### config.mk
export PLATFORM = asap7
export DESIGN_NAME = contador_ud_flat
export DESIGN_NICKNAME = d
export VERILOG_FILES = /design/src/rtl/contador_pkg.sv /design/src/rtl/contador_ud_if.sv /design/src/rtl/contador_edge.sv /design/src/rtl/contador_ud.sv /design/src/flat_wrapper.sv
export SDC_FILE = /design/constraint.sdc
export NUM_CORES = 1
export LEC_CHECK = 0
export BUFFER_PORTS_ARGS = -buffer_cell BUFx3_ASAP7_75t_R
export CORE_AREA = 0.8 0.8 4.9 5.1
export CORNER = TC
export CTS_CLUSTER_SIZE = 14
export DETAILED_ROUTE_END_ITERATION = 8
export DIE_AREA = 0 0 5.7 5.9
export GPL_ROUTABILITY_DRIVEN = 0
export HOLD_SLACK_MARGIN = 12.0
export PLACE_DENSITY = 0.55
export SKIP_LAST_GASP = 1
export SYNTH_ARGS = -nofsm -noshare
export SYNTH_HDL_FRONTEND = slang
export SYNTH_SLANG_ARGS = --single-unit
### constraint.sdc
# times in ps, capacitances in fF
create_clock -name clk -period 297 [get_ports clk]
set_clock_uncertainty 15 [all_clocks]
set_input_delay 74.25 -clock clk [delete_from_list [all_inputs] [get_ports clk]]
set_output_delay 74.25 -clock clk [all_outputs]
set_load 3 [all_outputs]
### src/rtl/contador_pkg.sv
// contador_pkg: shared width default and direction constants for the contador_ud counter.
package contador_pkg;
    localparam int CONTADOR_DEFAULT_WIDTH = 4;
    localparam logic DIR_UP = 1'b1;
    localparam logic DIR_DOWN = 1'b0;
endpackage

### src/rtl/contador_ud_if.sv
// contador_ud_if: step request/direction in, count and status flags out.
interface contador_ud_if import contador_pkg::*; #(
    parameter int WIDTH = CONTADOR_DEFAULT_WIDTH
);
    logic nxt;
    logic dir;
    logic empty;
    logic full;
    logic [WIDTH-1:0] cuenta;
    modport master (output nxt, dir, input empty, full, cuenta);
    modport slave (input nxt, dir, output empty, full, cuenta);
endinterface

### src/rtl/contador_edge.sv
// contador_edge: rising-edge detector; the history register is unreset so a level held through reset yields no pulse.
module contador_edge (
    input  logic clk,
    input  logic d,
    output logic pulse
);
    logic d_q;
    always_ff @(posedge clk) d_q <= d;
    assign pulse = d & ~d_q;
endmodule

### src/rtl/contador_ud.sv
// contador_ud: saturating up/down counter with empty/full flags.
// Define CONTADOR_NXT_EDGE_EN to step once per nxt rising edge instead of once per nxt-high cycle.
module contador_ud import contador_pkg::*; #(
    parameter int WIDTH = CONTADOR_DEFAULT_WIDTH
) (
    input logic clk,
    input logic rst,
    contador_ud_if.slave bus
);
    localparam logic [WIDTH-1:0] MAX = '1;
    logic step;
    logic [WIDTH-1:0] cuenta_q, cuenta_d;
`ifdef CONTADOR_NXT_EDGE_EN
    contador_edge u_edge (.clk(clk), .d(bus.nxt), .pulse(step));
`else
    assign step = bus.nxt;
`endif
    // Bounds are checked before the update so the count never wraps.
    always_comb begin
        cuenta_d = cuenta_q;
        if (step)
            cuenta_d = (bus.dir == DIR_UP) ? ((cuenta_q != MAX) ? cuenta_q + WIDTH'(1) : cuenta_q)
                                           : ((cuenta_q != '0) ? cuenta_q - WIDTH'(1) : cuenta_q);
    end
    always_ff @(posedge clk) begin
        if (rst) cuenta_q <= '0;
        else     cuenta_q <= cuenta_d;
    end
    assign bus.cuenta = cuenta_q;
    assign bus.empty = (cuenta_q == '0);
    assign bus.full = (cuenta_q == MAX);
endmodule

### src/flat_wrapper.sv
// flat-port wrapper written by rule: the top's interface ports become plain ports
module contador_ud_flat import contador_pkg::*;
#(
    parameter int WIDTH = CONTADOR_DEFAULT_WIDTH
)
  (clk, rst, bus_nxt, bus_dir, bus_empty, bus_full, bus_cuenta);
  contador_ud_if #(.WIDTH(WIDTH)) bus_i ();
  input logic clk;
  input logic rst;
  input wire logic [$bits(bus_i.nxt)-1:0] bus_nxt;
  input wire logic [$bits(bus_i.dir)-1:0] bus_dir;
  output wire logic [$bits(bus_i.empty)-1:0] bus_empty;
  output wire logic [$bits(bus_i.full)-1:0] bus_full;
  output wire logic [$bits(bus_i.cuenta)-1:0] bus_cuenta;
  assign bus_i.nxt = bus_nxt;
  assign bus_i.dir = bus_dir;
  assign bus_empty = bus_i.empty;
  assign bus_full = bus_i.full;
  assign bus_cuenta = bus_i.cuenta;
  contador_ud #(.WIDTH(WIDTH)) u_core (.clk(clk), .rst(rst), .bus(bus_i));
endmodule
==> run summary <==
Of all nets on the critical path, the largest fanout is 5. The first global-routing pass estimated 124 um of wire. The initial core utilization came out at 0.248.

The final routed DRC violation total is 0. The M2 track demand over resource came out at 0.0657. At the worst endpoint, the required time is 208 ps. Of the cells placed in the final design, the portion with a size suffix greater than 1 is 0.413. The number of vias after detailed routing is 311. The internal portion of total power came out at 0.0404 mW.

STA classifies the critical path endpoint as a primary output. The number of CTS-inserted buffers is 3. The power dissipated by switching net loads came out at 0.0208 mW. Leaving out fill and tap cells, the most frequent cells in the layout are BUFx3_ASAP7_75t_R (9), INVx1_ASAP7_75t_R (7), NOR2x1_ASAP7_75t_R (6), DFFHQNx1_ASAP7_75t_R (4).

The power per cell area is 10300 nW/um^2. Walking the worst path, the cells encountered are OR3x1 -> NOR2x1 -> BUFx3. The relative slew slack came out at 0.831. The sequential area share after synthesis came out at 0.287. The timing-limited maximum frequency came out at 3.68 GHz. Summing every instance area after synthesis gives 4.07 um^2. The average instance in the mapped netlist occupies 0.120 um^2. The proportion of power drawn by flip-flops and latches is 0.354. The setup TNS came out at 0 ps. The total count of max-transition violations in the final report is 0. The flow ran to the end, and the final reports show no timing, DRC or antenna violations. The worst stage delay on the critical path came out at 68 ps.

The number of inserted diodes came out at 0. The smallest hold slack is 41.1 ps. After detailed placement, the total cell area comes to 5.73 um^2. The count of buffer and inverter cells on the critical path is 1.

The placeable core region came out at 16.4 um^2. The clock root buffer is BUFx2_ASAP7_75t_R. For the pin with the worst max-slew slack, the measured transition is 54.2 ps.

The share of the clock period used by the worst path is 0.916. The flip-flop count of the largest register after layout is 4. The number of rows created at floorplan is 15. The total grt overflow came out at 0. Setup repair after global routing left no endpoint under its margin.

Setup violations remaining at the end of the flow were counted as 0. The I/O pin count is 10. The cell family with the largest share of critical-path delay is flip-flops. TritonCTS built the clock tree. The critical path class is reg2out. In the global route stage, M3 resource usage came out at 0.0434. Entering global routing, the biggest net connects 6 pins. After detailed routing, the average wire length per cell comes to 0.908 um.

The share of total power dissipated in the clock network is 0.264. Across the run, the number of max-cap violations was 0. The startpoint class of the critical path is a flop. The total number of H-tree levels is 1. The overall fraction of global-route tracks in use is 0.0304. The post-CTS clock slew at the launch and capture registers of the worst setup and hold paths is 10 ps. The count of nets left with antenna violations once routing finished came out at 0.

The fraction of M4 tracks used by global routing is 0.0185. The horizontal extent of the die is 5.70 um. The count of hold buffers inserted by post-cts repair is 0.

The number of warnings printed during yosys synthesis is 1. Data arrives at the worst endpoint at 183 ps. The number of flip-flops and latches in the synthesized netlist came out at 4.

The number of placed cells counting well taps came out at 73. The routing layer with the top usage in global route is M2. The via count of the first global-routing pass came out at 329.

The instance count of the mapped netlist is 34. The count of unique library cells instantiated by Yosys came out at 17. The detailed-route wire length is 69 um.

The clock passes through at most 2 buffers. Overall power consumption after layout is estimated at 0.0612 mW. The total half-perimeter wirelength after legalization and detailed placement came out at 60 um.

The switching share of total power is 0.340. For this design, the slowest cell found on the critical path is DFFHQNx1_ASAP7_75t_R. The post-synthesis to final-layout area growth is 46.2%. The final number of hold-violating endpoints is 0. The analysis attributes to cell leakage a power of 4.57 nW.

The first routing iteration left 4 violations. Once layout is done, the placed cells without fillers occupy 5.95 um^2. The worst voltage drop across the vdd grid came out at 1710 uV.

The post-cts repair resize count is 0. In this run the worst hold path is classified as in2reg. The number of buffers inserted by post-CTS setup repair is 0. At the later pin of the worst-skew pair, clock insertion delay measures 34 ps. Port buffering added 9 buffers. The first-pass iteration count of the detailed router came out at 3. Dividing the detail-routed via count by the number of cells gives 4.09. The final period demand of the worst path came out at 272 ps.

The die footprint is 33.6 um^2. The sink count of the clock tree is 4. The share of total power dissipated in combinational logic is 0.382. The synthesized net count came out at 39. The net count reported at finish is 53. The vertical extent of the die came out at 5.90 um. The non-filler instance count after layout came out at 76. Leaving out fill and tap cells, the most frequent cell in the layout is BUFx3_ASAP7_75t_R.
-- final timing paths --
path              cells after the start  slack, ps                   end            startpoint
setup / recovery                      3         25              bus_full  u_core.bus.cuenta[0]
setup reg to reg                      5         47  u_core.bus.cuenta[2]  u_core.bus.cuenta[0]
hold reg to reg                       2         68  u_core.bus.cuenta[3]  u_core.bus.cuenta[3]
hold / removal                        2         41  u_core.bus.cuenta[3]                   rst
-- power by group through the flow --
stage	registers (mW)	logic [mW]	clock network [mW]
2_1_floorplan	0.0217	0.0168	0
3_3_place_gp	0.0220	0.0235	0
3_5_place_dp	0.0220	0.0235	0
4_1_cts	0.0217	0.0236	0.0165
5_1_grt	0.0219	0.0248	0.0175
6_report	0.0217	0.0234	0.0162
-- area by class of cell --
cell class	count	area, um^2
Multi-Input combinational cell	22	2.54
Inverter	8	0.365
Clock buffer	3	0.219
Fill cell	91	10.5
Sequential cell	4	1.17
Timing Repair Buffer	9	0.787
Tap cell	30	0.875
-- cell families after synthesis --
group           Yosys count  synth area share
fa+ha+maj                 1            0.0502
xor+xnor                  1            0.0394
compound gates            7             0.208
simple gates             13             0.326
flops                     4             0.287
buf+inv                   8            0.0896
-- metal layers --
metal	vias to the layer above	routed length, um
M6	0	0
M7	-	0
M5	0	3
M1	134	-
M4	7	8
M2	153	31
M3	17	26
-- Yosys cell counts --
library cell | number | share of area
NAND3x1_ASAP7_75t_R | 2 | 0.079
INVx2_ASAP7_75t_R | 1 | 0.014
OR3x2_ASAP7_75t_R | 1 | 0.025
NAND2x1_ASAP7_75t_R | 1 | 0.022
OA22x2_ASAP7_75t_R | 1 | 0.036
XOR2x2_ASAP7_75t_R | 1 | 0.039
OA31x2_ASAP7_75t_R | 1 | 0.054
AND3x1_ASAP7_75t_R | 1 | 0.022
AND5x1_ASAP7_75t_R | 1 | 0.029
INVx1_ASAP7_75t_R | 7 | 0.075
OA211x2_ASAP7_75t_R | 1 | 0.029
AO21x1_ASAP7_75t_R | 3 | 0.065
NOR2x1_ASAP7_75t_R | 6 | 0.13
OR3x1_ASAP7_75t_R | 1 | 0.022
OA21x2_ASAP7_75t_R | 1 | 0.025
FAx1_ASAP7_75t_R | 1 | 0.050
DFFHQNx1_ASAP7_75t_R | 4 | 0.29
-- metrics by stage --
step | setup slack, ps | util
after global placement | 29.0 | 0.349
after floorplan | 36.9 | -
after detailed placement | 28.6 | 0.349
after global routing | 15.8 | 0.363
after CTS | 23.8 | 0.363
final | 25.0 | 0.363
Note: power is estimated with default switching activity, not from simulation.
